$ cat src/rtl/sevseg_scan_ctrl.sv
// Purpose : two-digit PmodSSD refresh scheduler with anti-ghost blanking, PWM brightness and
//           frame-aligned double-buffered pattern updates.
// Latency : all outputs registered, 1 cycle behind the internal state; no backpressure (LOAD always accepted).
//
// Ports:
//   i_clk        system clock
//   i_rst_n      asynchronous active-low reset
//   i_enable     1 = scan the display, 0 = dark/idle
//   i_seg0_in    digit0 pattern {g,f,e,d,c,b,a}, 1 = lit
//   i_seg1_in    digit1 pattern, same encoding
//   i_load       1-cycle strobe capturing both patterns into the shadow registers
//   i_bright     PWM on-time per 2^PWM_BITS phase, sampled every cycle
//   o_load_ack   1-cycle pulse once a captured pattern has become live
//   o_frame_tick 1-cycle pulse at the start of every frame
//   o_pmod       {digit_sel, seg[6:0]} to the Pmod pins
module sevseg_scan_ctrl #(
    parameter int SLOT_CYCLES  = 6000,
    parameter int BLANK_CYCLES = 60,
    parameter int PWM_BITS     = 4
) (
    input  logic                i_clk,
    input  logic                i_rst_n,
    input  logic                i_enable,
    input  logic [6:0]          i_seg0_in,
    input  logic [6:0]          i_seg1_in,
    input  logic                i_load,
    input  logic [PWM_BITS-1:0] i_bright,
    output logic                o_load_ack,
    output logic                o_frame_tick,
    output logic [7:0]          o_pmod
);

    localparam int CNT_W = $clog2(SLOT_CYCLES);
    localparam logic [CNT_W-1:0] BLANK_LAST = CNT_W'(BLANK_CYCLES - 1);
    localparam logic [CNT_W-1:0] SLOT_LAST  = CNT_W'(SLOT_CYCLES - 1);

    typedef enum logic [2:0] {
        S_IDLE   = 3'd0,
        S_BLANK0 = 3'd1,
        S_SHOW0  = 3'd2,
        S_BLANK1 = 3'd3,
        S_SHOW1  = 3'd4
    } state_t;

    state_t              r_state;
    state_t              w_next;
    logic [CNT_W-1:0]    r_slot_cnt;
    logic [PWM_BITS-1:0] r_pwm_cnt;
    logic [6:0]          r_shadow0;
    logic [6:0]          r_shadow1;
    logic [6:0]          r_active0;
    logic [6:0]          r_active1;
    logic                r_pending;

    logic                w_enter_blank;
    logic                w_boundary;
    logic                w_xfer;
    logic                w_frame_start;
    logic                w_lit;
    logic                w_digit;
    logic [6:0]          w_seg;
    logic [7:0]          w_pmod;

    // Next-state logic. ENABLE low overrides everything and parks the scanner.
    always_comb begin
        w_next = r_state;
        case (r_state)
            S_IDLE:   if (i_enable)                 w_next = S_BLANK0;
            S_BLANK0: if (r_slot_cnt == BLANK_LAST) w_next = S_SHOW0;
            S_SHOW0:  if (r_slot_cnt == SLOT_LAST)  w_next = S_BLANK1;
            S_BLANK1: if (r_slot_cnt == BLANK_LAST) w_next = S_SHOW1;
            S_SHOW1:  if (r_slot_cnt == SLOT_LAST)  w_next = S_BLANK0;
            default:                                w_next = S_IDLE;
        endcase
        if (!i_enable) begin
            w_next = S_IDLE;
        end
    end

    assign w_enter_blank = ((w_next == S_BLANK0) || (w_next == S_BLANK1)) && (w_next != r_state);
    assign w_frame_start = (w_next == S_BLANK0) && (r_state != S_BLANK0);

    // Patterns may only change while nothing is being shown: in IDLE, or on the
    // first cycle of BLANK0. Slot count 0 occurs once per BLANK0 visit.
    assign w_boundary = (r_state == S_IDLE) ||
                        ((r_state == S_BLANK0) && (r_slot_cnt == '0));
    assign w_xfer     = w_boundary && (i_load || r_pending);

    // Segment drive for the current cycle, registered below.
    assign w_lit = (r_pwm_cnt < i_bright);

    always_comb begin
        w_digit = 1'b0;
        w_seg   = 7'h00;
        case (r_state)
            S_BLANK0: w_digit = 1'b0;
            S_SHOW0: begin
                w_digit = 1'b0;
                w_seg   = w_lit ? r_active0 : 7'h00;
            end
            S_BLANK1: w_digit = 1'b1;
            S_SHOW1: begin
                w_digit = 1'b1;
                w_seg   = w_lit ? r_active1 : 7'h00;
            end
            default: begin
                w_digit = 1'b0;
                w_seg   = 7'h00;
            end
        endcase
    end

    // Gating with ENABLE makes the pins go dark on the cycle right after ENABLE falls.
    assign w_pmod = i_enable ? {w_digit, w_seg} : 8'h00;

    always_ff @(posedge i_clk or negedge i_rst_n) begin
        if (!i_rst_n) begin
            r_state      <= S_IDLE;
            r_slot_cnt   <= '0;
            r_pwm_cnt    <= '0;
            r_shadow0    <= 7'h00;
            r_shadow1    <= 7'h00;
            r_active0    <= 7'h00;
            r_active1    <= 7'h00;
            r_pending    <= 1'b0;
            o_load_ack   <= 1'b0;
            o_frame_tick <= 1'b0;
            o_pmod       <= 8'h00;
        end else begin
            r_state <= w_next;

            // The slot counter spans blank+show of one digit, so it keeps counting
            // across BLANKn->SHOWn and only restarts at the next blank.
            if ((w_next == S_IDLE) || w_enter_blank) begin
                r_slot_cnt <= '0;
                r_pwm_cnt  <= '0;
            end else begin
                r_slot_cnt <= r_slot_cnt + 1'b1;
                r_pwm_cnt  <= r_pwm_cnt + 1'b1;
            end

            // Off-boundary loads park in the shadow; repeated loads just overwrite it.
            if (i_load && !w_boundary) begin
                r_shadow0 <= i_seg0_in;
                r_shadow1 <= i_seg1_in;
                r_pending <= 1'b1;
            end

            // A load on the boundary cycle itself bypasses the shadow.
            if (w_xfer) begin
                r_active0 <= i_load ? i_seg0_in : r_shadow0;
                r_active1 <= i_load ? i_seg1_in : r_shadow1;
                r_pending <= 1'b0;
            end

            o_load_ack   <= w_xfer;
            o_frame_tick <= w_frame_start;
            o_pmod       <= w_pmod;
        end
    end

endmodule

$ cat config.mk
export PLATFORM = ihp-sg13g2
export DESIGN_NAME = sevseg_scan_ctrl
export DESIGN_NICKNAME = d
export VERILOG_FILES = /design/src/rtl/sevseg_scan_ctrl.sv
export SDC_FILE = /design/constraint.sdc
export NUM_CORES = 1
export LEC_CHECK = 0
export BUFFER_PORTS_ARGS = -buffer_cell sg13g2_buf_2
export CORE_ASPECT_RATIO = 0.8
export CORE_MARGIN = 22
export CORE_UTILIZATION = 55
export DETAILED_ROUTE_END_ITERATION = 16
export PLACE_DENSITY = 0.77
export SLEW_MARGIN = 20
export SYNTH_ARGS = -nofsm -noshare
export SYNTH_HDL_FRONTEND = slang
export SYNTH_SLANG_ARGS = --single-unit
$ cat constraint.sdc
create_clock -name i_clk -period 2.8 [get_ports i_clk]
set_input_delay 0.56 -clock i_clk [delete_from_list [all_inputs] [get_ports i_clk]]
set_output_delay 0.56 -clock i_clk [all_outputs]
set_load 0.03 [all_outputs]
==> results of run 1 <==
-- logic make-up after synthesis --
family | count (synthesis) | share of synthesized area (%)
buf+inv | 26 | 4.50
simple gates | 124 | 20.2
mux | 28 | 9.41
xor+xnor | 15 | 4.03
flops | 59 | 53.5
compound gates | 39 | 8.33
-- layout by cell type (no fill, tap or decap), types with 2 or more instances in the layout --
cell type	synthesis	final
xnor2_1	11	11
nand3_1	7	7
nor2b_1	5	5
a21oi_1	9	9
dfrbpq_1	59	59
mux2_1	28	28
nand3b_1	2	2
buf_2	6	32
nand2_1	7	7
nor3_2	2	2
a22oi_1	8	8
and2_1	3	3
nand2b_1	5	5
o21ai_1	7	7
nor2_1	51	51
buf_8	3	16
nor4_1	6	6
buf_1	9	24
nor3_1	23	23
nand4_1	4	4
inv_1	7	12
a221oi_1	15	15
xor2_1	4	4
or2_1	3	3
-- critical path, cell delays in order (launching register included) --
cell      delay, ns
dfrbpq_1       0.23
nor4_1         0.20
nand3_1        0.18
o21ai_1        0.43
buf_1          0.30
mux2_1         0.21
-- per-stage QoR --
stage	total power, uW	std cells	util (%)
6_report	2360	350	63.3
5_1_grt	2450	350	63.3
4_1_cts	2370	350	63.3
3_5_place_dp	1690	328	58.9
3_3_place_gp	1680	328	58.9
2_1_floorplan	1610	291	-
-- registers in the layout, summed over array words and instances (netlist names) --
name          flops
o_frame_tick      1
o_load_ack        1
o_pmod            8
r_active0         7
r_active1         7
r_pending         1
r_pwm_cnt         4
r_shadow0         7
r_shadow1         7
r_slot_cnt       13
r_state           3
-- Yosys cell counts --
| cell | n | area share (%) |
|---|---|---|
| dfrbpq_1 | 59 | 54 |
| nor2_1 | 51 | 6.9 |
| mux2_1 | 28 | 9.4 |
| nor3_1 | 23 | 3.9 |
| a221oi_1 | 15 | 4.0 |
| xnor2_1 | 11 | 3.0 |
| a21oi_1 | 9 | 1.5 |
| buf_1 | 9 | 1.2 |
| a22oi_1 | 8 | 1.6 |
| inv_1 | 7 | 0.71 |
| nand2_1 | 7 | 0.94 |
| nand3_1 | 7 | 1.2 |
| o21ai_1 | 7 | 1.2 |
| buf_2 | 6 | 1.0 |
| nor4_1 | 6 | 1.2 |
| nand2b_1 | 5 | 0.84 |
| nor2b_1 | 5 | 0.84 |
| nand4_1 | 4 | 0.81 |
| xor2_1 | 4 | 1.1 |
| and2_1 | 3 | 0.50 |
| buf_8 | 3 | 1.3 |
| or2_1 | 3 | 0.50 |
| nand3b_1 | 2 | 0.47 |
| nor3_2 | 2 | 0.61 |
| and3_1 | 1 | 0.24 |
| and4_1 | 1 | 0.27 |
| and4_2 | 1 | 0.30 |
| buf_4 | 1 | 0.27 |
| nor2b_2 | 1 | 0.24 |
| or3_1 | 1 | 0.24 |
| or4_1 | 1 | 0.27 |
-- where the power goes --
group / internal, uW / switching (uW) / total (uW)
clock network: 435 / 244 / 680
logic: 130 / 128 / 258
registers: 1350 / 75.2 / 1430
total: 1920 / 447 / 2360
-- metal layers --
metal	vias to the layer above	GRT usage (%)	wire (um)
Metal5	-	0	0
Metal3	39	11.0	4460
Metal2	1058	15.4	4570
Metal4	0	0.0225	162
Metal1	1202	-	-
-- worst paths after layout --
check | startpoint | endpoint | slack (ns) | cells past startpoint
worst max-delay path | r_slot_cnt[3]$_DFF_PN0_ | r_shadow0[2]$_DFFE_PN0P_ | 1.15 | 5
worst min-delay path | r_shadow1[0]$_DFFE_PN0P_ | r_shadow1[0]$_DFFE_PN0P_ | 0.32 | 1
worst max register to register | r_slot_cnt[3]$_DFF_PN0_ | r_shadow0[2]$_DFFE_PN0P_ | 1.15 | 5
worst min register to register | r_shadow1[0]$_DFFE_PN0P_ | r_shadow1[0]$_DFFE_PN0P_ | 0.32 | 1
max in group asynchronous | i_rst_n | o_frame_tick$_DFF_PN0_ | 1.71 | 4
min in group asynchronous | i_rst_n | r_shadow0[2]$_DFFE_PN0P_ | 0.46 | 1
-- area by class of cell --
type	instances	area [um^2]	share of cell area [%]
clock inverters	5	27.2	0.448
repair buffers	56	464	7.64
multi-input cells	206	2260	37.3
flip-flops and latches	59	2890	47.6
clock buffers	17	392	6.45
inverters	7	38.1	0.627
==> results.md, run 1 <==
- Status: finished, violations left
- Violated checks: fanout limit
- Netlist cell types: 31
- Mapped Cells: 291
- Die area: 20500 um^2
- Initial core utilization: 56.2%
- Min Hold Slack: 0.316 ns
- WL per Instance: 26.3 um
- Net count after synthesis: 313
- DR iter-0 viols: 111
- Core footprint: 9600 um^2
- Io pins: 32
- DRT Wirelength: 9190 um
- Cts repair resizes: 0
- Finished Cell Area: 6080 um^2
- DPL Wire Length: 6950 um
- Min Tclk post-route: 1.65 ns
- Via density: 6.57
- Setup CP Type: reg2reg
- CP arrival: 1.87 ns
- Final nets: 369
- Row count: 23
- Fraction of layout cells with a size suffix above 1: 15.1%
- GRT Overall Usage: 6.48%
- Placed Instance Area: 5660 um^2
- Die H: 133 um
- CTS H-tree lvls: 4
- CTS Buffer Depth: 2
- Crit path max fanout: 8
- Final hold vios: 0
- Global-route wire length before repair: 14800 um
- Slew Limit Fails: 0
- Critical path launch point type: flip-flop
- Antenna-violating nets left: 0
- Max-fanout violation count: 1
- Final Skew: 0.00491 ns
- Final worst path period share: 59.1%
- Final worst slack: 1.15 ns
- Static leakage: 0.252 uW
- Worst EP required: 3.02 ns
- Initial antenna violation count: 0
- GP Congestion: 0.498
- Clk sink count: 59
- Width of the die: 155 um
- Pin count of the biggest net entering global routing: 17
- Ant. Diodes: 0
- Residual DRC: 0
- MaxCap Viol Count: 0
- Seq cells post-synth: 59
- Synth warn: 1
- TNS Setup: 0 ns
- Maximum clock rate: 604 MHz
- Vias in the first global route: 2443
- DP Worst Slack: 1.12 ns
- # Taps: 0
- Pre-antenna DRT Iters: 4
- HP Class: reg2reg
- RSZ-0062 raised after global routing: false
- Hold-fix buffers at CTS: 0
- Power Dens Cells: 389 nW/um^2
- Peak supply drop: 3.01 mV
- Fill cells: 493
- Mapped Area: 5400 um^2
- Worst-skew pair later-pin latency: 0.33 ns
- Clock transition at path regs: 0.03 ns
- Final setup violation count: 0
- CTS Root Cell: buf_4
- Gr ovfl total: 0
- Number of setup buffers added after CTS: 0
- I/O Buffers: 31
- CTS Buf Count: 17
- Max_slew headroom: 81.3%
- CTS tree: built
- Mean Syn Cell Area: 18.5 um^2
- P&R area growth vs syn: 12.6%
- Via Count: 2299
- Slew @ Worst Pin: 0.468 ns
- Sequential area share after synthesis: 53.5%
- Worst setup EP type: flip-flop
No activity file was read; power rests on OpenSTA's default activity.
==> inputs of run 2 (changes only) <==
==> constraint.sdc (replaced) <==
create_clock -name i_clk -period 1.7 [get_ports i_clk]
set_input_delay 0.34 -clock i_clk [delete_from_list [all_inputs] [get_ports i_clk]]
set_output_delay 0.34 -clock i_clk [all_outputs]
set_load 0.03 [all_outputs]
==> run 2 against run 1 <==
  * Cell count rose by 1.1%
  * Highest routed layer is now Metal5
  * Utilization rose by 0.43 points
  * Global-route usage rose by 0.23 points
  * Clock skew fell by 0.0011 ns
  * Clock power rose by 63%
  * Sequential power rose by 64%
  * Largest cell class unchanged
  * The flow still finishes with violations (fanout limit)
  * Register-to-register slack got worse by 0.91 ns
==> results.md, run 2 (synthesis results as in run 1) <==
- Setup CP Type: reg2reg
- CTS H-tree lvls: 4 (unchanged)
- Final worst path period share: 86.3% (+27 points)
- Largest reg by FF count: r_slot_cnt
- Switch share: 18.7% (-0.24 points)
- GP Congestion: 0.505 (+1.4%)
- Antenna-violating nets left: 0 (unchanged)
- Pin count of the biggest net entering global routing: 17 (unchanged)
- Number of setup buffers added after CTS: 0 (unchanged)
- I/O Buffers: 31 (unchanged)
- DR iter-0 viols: 132 (+19%)
- Final setup violation count: 0 (unchanged)
- Residual DRC: 0 (unchanged)
- GRT Overall Usage: 6.71% (+0.23 points)
- Clk sink count: 59 (unchanged)
- Max FFs per register: 13 (unchanged)
- Combinational share of power: 11.2% (+0.3 points)
- Placed cell count: 332 (+1.2%)
- Pint: 3160 uW (+65%)
- Peak supply drop: 8.58 mV (+190%)
- Row count: 23 (unchanged)
- CP arrival: 1.68 ns (-0.19 ns)
- Vias in the first global route: 2527 (+3.4%)
- Most frequent cells in the layout: dfrbpq_1, nor2_1, buf_2, mux2_1, buf_1
- Leading cell type in the layout, fill and taps excluded: dfrbpq_1
- Global-route wire length before repair: 15400 um (+3.6%)
- Initial antenna violation count: 0 (unchanged)
- Final cell count without fillers: 354 (+1.1%)
- Min-Delay Endpoint: r_shadow0[4]$_DFFE_PN0P_
- R2R cell count: 5 (unchanged)
- HP Class: in2reg
- Final hold vios: 0 (unchanged)
- Die area: 20500 um^2 (unchanged)
- Violated checks: fanout limit
- Status: finished, violations left
- Power Dens Cells: 636 nW/um^2 (+63%)
- Slew @ Worst Pin: 0.369 ns (-0.0990 ns)
- Via Count: 2309 (+0.43%)
- CTS Buf Count: 17 (unchanged)
- # Taps: 0 (unchanged)
- Sw power: 726 uW (+62%)
- Post-layout util: 63.7% (+0.43 points)
- CTS Root Cell: buf_4
- Part of the power in the clock network: 28.5% (-0.2 points)
- CTS Buffer Depth: 2 (unchanged)
- Maximum clock rate: 682 MHz (+13%)
- Critical path launch point type: flip-flop
- RR Endpoint: r_shadow1[1]$_DFFE_PN0P_
- Hold-fix buffers at CTS: 0 (unchanged)
- Via density: 6.52 (-0.70%)
- DP Worst Slack: 0.253 ns (-0.862 ns)
- Top Registers: r_slot_cnt x13, o_pmod x8
- Worst-skew pair later-pin latency: 0.33 ns (about the same)
- Flop pwr share: 60.4% (about the same)
- Final nets: 373 (+1.1%)
- MaxCap Viol Count: 0 (unchanged)
- Worst setup EP type: flip-flop
- Fraction of layout cells with a size suffix above 1: 16.1% (+0.96 points)
- Clock transition at path regs: 0.03 ns (about the same)
- R2R setup slack: 0.23 ns (-0.91 ns)
- Static leakage: 0.252 uW (+0.18%)
- Final Skew: 0.00381 ns (-0.00110 ns)
- RSZ-0062 raised after global routing: false
- Min Tclk post-route: 1.47 ns (-0.188 ns)
- Ant. Diodes: 0 (unchanged)
- Die H: 133 um (unchanged)
- P&R area growth vs syn: 13.3%
- Total power: 3890 uW (+64%)
- WL per Instance: 26.5 um (+0.78%)
- CTS tree: built
- Final worst slack: 0.233 ns (-0.912 ns)
- Io pins: 32 (unchanged)
- Slew Limit Fails: 0 (unchanged)
- Hold path cells: 2 (+1)
- Cts repair resizes: 0 (unchanged)
- TNS Setup: 0 ns (unchanged)
- Initial core utilization: 56.2% (unchanged)
- Crit path max fanout: 8 (unchanged)
- Worst EP required: 1.91 ns (-1.11 ns)
- R2R Path Start: r_slot_cnt[0]$_DFF_PN0_
- Max-fanout violation count: 1 (unchanged)
- Core footprint: 9600 um^2 (unchanged)
- Gr ovfl total: 0 (unchanged)
- Width of the die: 155 um (unchanged)
- DPL Wire Length: 7140 um (+2.7%)
- Max_slew headroom: 85.3% (+3.9 points)
- Min-delay src: i_seg0_in[4]
- DRT Wirelength: 9370 um (+1.9%)
- Pre-antenna DRT Iters: 4 (unchanged)
==> run 2: cell types whose count changed in the layout (fill, tap and decap cells not counted) <==
cell   previous run  this run
buf_4             1         2
buf_2            32        35
==> run 2: power by group through the flow <==
stage | sequential, uW | clock, uW | combinational [uW]
after floorplan | 2330 | 0 | 321
after global placement | 2350 | 0 | 413
after detailed placement | 2360 | 0 | 427
after CTS | 2350 | 1120 | 433
after global routing | 2370 | 1170 | 487
final | 2350 | 1110 | 434
==> run 2: worst max path at each step <==
stage | from | endpoint | cells past startpoint
final | r_slot_cnt[0]$_DFF_PN0_ | r_shadow1[1]$_DFFE_PN0P_ | 5
after global routing | r_slot_cnt[8]$_DFF_PN0_ | r_shadow1[1]$_DFFE_PN0P_ | 5
after CTS | r_slot_cnt[8]$_DFF_PN0_ | r_shadow1[1]$_DFFE_PN0P_ | 5
after detailed placement | r_slot_cnt[8]$_DFF_PN0_ | r_shadow1[4]$_DFFE_PN0P_ | 5
after global placement | r_slot_cnt[8]$_DFF_PN0_ | r_shadow1[1]$_DFFE_PN0P_ | 5
after floorplan | i_load | r_active0[0]$_DFFE_PN0P_ | 5
==> run 2: through the flow <==
step / hold WS [ns] / cell area (um^2)
detailed placement: 0.312 / 5700
global placement: 0.308 / 5700
global route: 0.184 / 6120
finish: 0.211 / 6120
floorplan: 0.283 / 5400
CTS: 0.198 / 6120
==> run 2: final cells by class <==
type | count | area [um^2]
fillers | 476 | 3480
flip-flops and latches | 59 | 2890
multi-input cells | 206 | 2260
repair buffers | 60 | 506
clock buffers | 17 | 392
inverters | 7 | 38.1
clock inverters | 5 | 27.2
==> run 2: per-layer routing <==
layer	global-route usage (%)	wire length, um	vias up
Metal5	0	23	-
Metal4	0	166	2
Metal3	12.0	4690	37
Metal2	15.2	4490	1065
Metal1	-	-	1205
==> run 2: critical path: stages (launching register included) <==
cell,delay (ns)
dfrbpq_1,0.24
nor4_1,0.17
nand3_1,0.19
o21ai_1,0.32
buf_2,0.24
mux2_1,0.19
==> inputs of run 3 (changes only) <==
--- a/config.mk
+++ b/config.mk
@@ -5,12 +5,13 @@
 export SDC_FILE = /design/constraint.sdc
 export NUM_CORES = 1
 export LEC_CHECK = 0
+export ABC_AREA = 1
 export BUFFER_PORTS_ARGS = -buffer_cell sg13g2_buf_2
 export CORE_ASPECT_RATIO = 0.8
 export CORE_MARGIN = 22
 export CORE_UTILIZATION = 55
 export DETAILED_ROUTE_END_ITERATION = 16
-export PLACE_DENSITY = 0.77
+export PLACE_DENSITY = 0.78
 export SLEW_MARGIN = 20
 export SYNTH_ARGS = -nofsm -noshare
 export SYNTH_HDL_FRONTEND = slang
==> run 3 against run 2 <==
  * The flow still finishes with violations (fanout limit)
  * Setup slack worse by 0.065 ns
  * Flip-flop and latch count stayed put
  * Critical path depth is 4 higher
  * Routed wire length shrank 15%
  * Non-clock buffer count shrank 5
  * First-iteration DRC count shrank 45%
  * Largest power group unchanged
  * Highest routed layer is now Metal4
==> results.md, run 3 <==
- CTS tree: built
- Row count: 22 (-4.3%)
- Final Skew: 0.00695 ns (+0.00314 ns)
- Synth top area cells: dfrbpq_1, nand2_1, o21ai_1
- Worst EP required: 1.91 ns (about the same)
- Sequential area share after synthesis: 57.1% (+3.5 points)
- Netlist cell types: 24 (-23%)
- Io pins: 32 (unchanged)
- CTS Root Cell: buf_4
- # Taps: 0 (unchanged)
- Hold path cells: 3 (+1)
- Residual DRC: 0 (unchanged)
- Die H: 130 um (-2.1%)
- Final worst path period share: 90.1% (+3.8 points)
- Critical path launch point type: flip-flop
- Gr ovfl total: 0 (unchanged)
- RSZ-0062 raised after global routing: false
- Final worst slack: 0.168 ns (-0.0654 ns)
- Pin count of the biggest net entering global routing: 17 (unchanged)
- DPL Wire Length: 6160 um (-14%)
- P&R area growth vs syn: 15.9%
- Via density: 5.56 (-15%)
- Max_slew headroom: 89.1% (+3.8 points)
- R2R Path Start: r_state[0]$_DFF_PN0_
- Crit path max fanout: 8 (unchanged)
- Power Dens Cells: 595 nW/um^2 (-6.4%)
- Final hold vios: 0 (unchanged)
- Status: finished, violations left
- Worst-skew pair later-pin latency: 0.33 ns (about the same)
- CTS H-tree lvls: 4 (unchanged)
- Clock transition at path regs: 0.03 ns (about the same)
- Slew @ Worst Pin: 0.274 ns (-0.0950 ns)
- Seq cells post-synth: 59 (unchanged)
- Maximum clock rate: 653 MHz (-4.3%)
- Total power: 3490 uW (-10%)
- MaxCap Viol Count: 0 (unchanged)
- RR Endpoint: r_active1[6]$_DFFE_PN0P_
- Mean Syn Cell Area: 16.5 um^2 (-11%)
- Max FFs per register: 13 (unchanged)
- R2R setup slack: 0.17 ns (-0.07 ns)
- Primary FF master, synth: dfrbpq_1
- Mapped Cells: 307 (+5.5%)
- R2R cell count: 9 (+4)
- GP Congestion: 0.508 (+0.49%)
- I/O Buffers: 31 (unchanged)
- CTS Buf Count: 17 (unchanged)
- Leading cell type in the layout, fill and taps excluded: nand2_1
- DP Worst Slack: 0.161 ns (-0.0926 ns)
- Final setup violation count: 0 (unchanged)
- DR iter-0 viols: 72 (-45%)
- Static leakage: 0.223 uW (-12%)
- Antenna-violating nets left: 0 (unchanged)
- Synth cell count leaders: nand2_1, dfrbpq_1, inv_1, nor2_1, o21ai_1
- Core footprint: 8900 um^2 (-7.3%)
- Number of setup buffers added after CTS: 0 (unchanged)
- Synth top area share: 57.1% (+3.5 points)
- Min Tclk post-route: 1.53 ns (+0.0654 ns)
- Setup CP Type: reg2reg
- Most frequent cells in the layout: nand2_1, dfrbpq_1, inv_1, nor2_1, buf_2
- Clk sink count: 59 (unchanged)
- Initial core utilization: 56.9% (+0.67 points)
- Wl on Metal2: 4080 um (-9.2%)
- Width of the die: 151 um (-2.2%)
- Initial antenna violation count: 0 (unchanged)
- Slew Limit Fails: 0 (unchanged)
- Fill cells: 433 (-9.0%)
- Ant. Diodes: 0 (unchanged)
- Final nets: 396 (+6.2%)
- Largest reg by FF count: r_slot_cnt
- CTS Buffer Depth: 2 (unchanged)
- Top Registers: r_slot_cnt x13, o_pmod x8
- Most numerous cell in the Yosys netlist: nand2_1
- Mapped Area: 5070 um^2 (-6.2%)
- Violated checks: fanout limit
- Vias in the first global route: 2267 (-10%)
- Hold-fix buffers at CTS: 0 (unchanged)
- Max-fanout violation count: 1 (unchanged)
- Net count after synthesis: 329 (+5.1%)
- Worst setup EP type: flip-flop
- TNS Setup: 0 ns (unchanged)
- Global-route wire length before repair: 13400 um (-13%)
- Min-Delay Endpoint: r_shadow0[6]$_DFFE_PN0P_
- CP arrival: 1.74 ns (+0.06 ns)
- Pre-antenna DRT Iters: 4 (unchanged)
- Metal3 wire len: 3910 um (-17%)
- Post-synth top area cell: dfrbpq_1
- DRT Wirelength: 8010 um (-15%)
- Min-delay src: i_seg0_in[6]
- GRT Overall Usage: 5.99% (-0.72 points)
- Synth warn: 1 (unchanged)
- Via Count: 2096 (-9.2%)
- HP Class: in2reg
- Peak supply drop: 4.46 mV (-48%)
- Metal4 wire length: 25 um (-85%)
- Die area: 19600 um^2 (-4.3%)
- WL per Instance: 21.2 um (-20%)
- Fraction of layout cells with a size suffix above 1: 15.6% (-0.45 points)
-- run 3: critical path, stage by stage, from the launching register on --
cell      delay [ns]
dfrbpq_1        0.23
inv_1           0.13
nor2_1          0.12
nand2_1         0.09
inv_1           0.06
nand4_1         0.13
nand2_1         0.14
nand2_2         0.19
buf_2           0.18
mux2_1          0.16
-- run 3: worst max-delay path by stage --
| stage | from | to | slack, ns |
|---|---|---|---|
| after detailed placement | r_state[0]$_DFF_PN0_ | r_active1[6]$_DFFE_PN0P_ | 0.16 |
| after CTS | r_state[0]$_DFF_PN0_ | r_active1[6]$_DFFE_PN0P_ | 0.14 |
| final | r_state[0]$_DFF_PN0_ | r_active1[6]$_DFFE_PN0P_ | 0.17 |
| after global routing | r_slot_cnt[0]$_DFF_PN0_ | r_pwm_cnt[2]$_DFF_PN0_ | 0.03 |
| after floorplan | r_slot_cnt[0]$_DFF_PN0_ | r_slot_cnt[12]$_DFF_PN0_ | 0.50 |
| after global placement | r_state[0]$_DFF_PN0_ | r_active0[4]$_DFFE_PN0P_ | 0.16 |
-- run 3: kinds of logic (layout without fill, tap and decap cells) --
logic type | Yosys count | after routing | share of synthesized area (%)
AOI/OAI and AO/OA | 46 | 46 | 8.48
xor gates and xnor gates | 10 | 10 | 2.87
buffers and inverters | 49 | 119 | 6.02
and+or+nand+nor | 129 | 129 | 20.6
muxes | 14 | 14 | 5.01
DFF | 59 | 59 | 57.1
-- run 3: area by class of cell --
| cell class | count | area (um^2) | share of cell area [%] |
|---|---|---|---|
| timing repair buffer | 55 | 461 | 7.85 |
| sequential | 59 | 2890 | 49.2 |
| inverter | 42 | 230 | 3.92 |
| clock inverter | 5 | 27.2 | 0.464 |
| multi-input combinational | 199 | 1870 | 31.9 |
| clock buffer | 17 | 392 | 6.67 |
-- run 3: per-layer routing --
layer | share of wire (%) | vias up | track usage, %
Metal4 | 0.31 | 0 | 0
Metal3 | 49 | 9 | 10.5
Metal5 | 0 | - | 0
Metal2 | 51 | 923 | 13.8
Metal1 | - | 1164 | -
-- run 3: where the power goes --
part / total [uW] / internal (uW) / switching [uW]
Sequential: 2140 / 2090 / 49.7
Combinational: 245 / 115 / 130
Clock: 1110 / 716 / 394
Total: 3490 / 2920 / 573
-- run 3: through the flow --
step	instances	hold slack (ns)	cell area, um^2	util (%)
CTS	377	0.171	5870	65.9
floorplan	307	0.282	5070	-
detailed placement	355	0.295	5450	61.2
finish	377	0.182	5870	66.0
global placement	355	0.292	5450	61.2
global route	377	0.164	5870	66.0
-- run 3: timing repair --
item                                   CTS  global route
resized for setup                        0             1
endpoints found under the hold margin    0             0
setup endpoints to repair                0             1
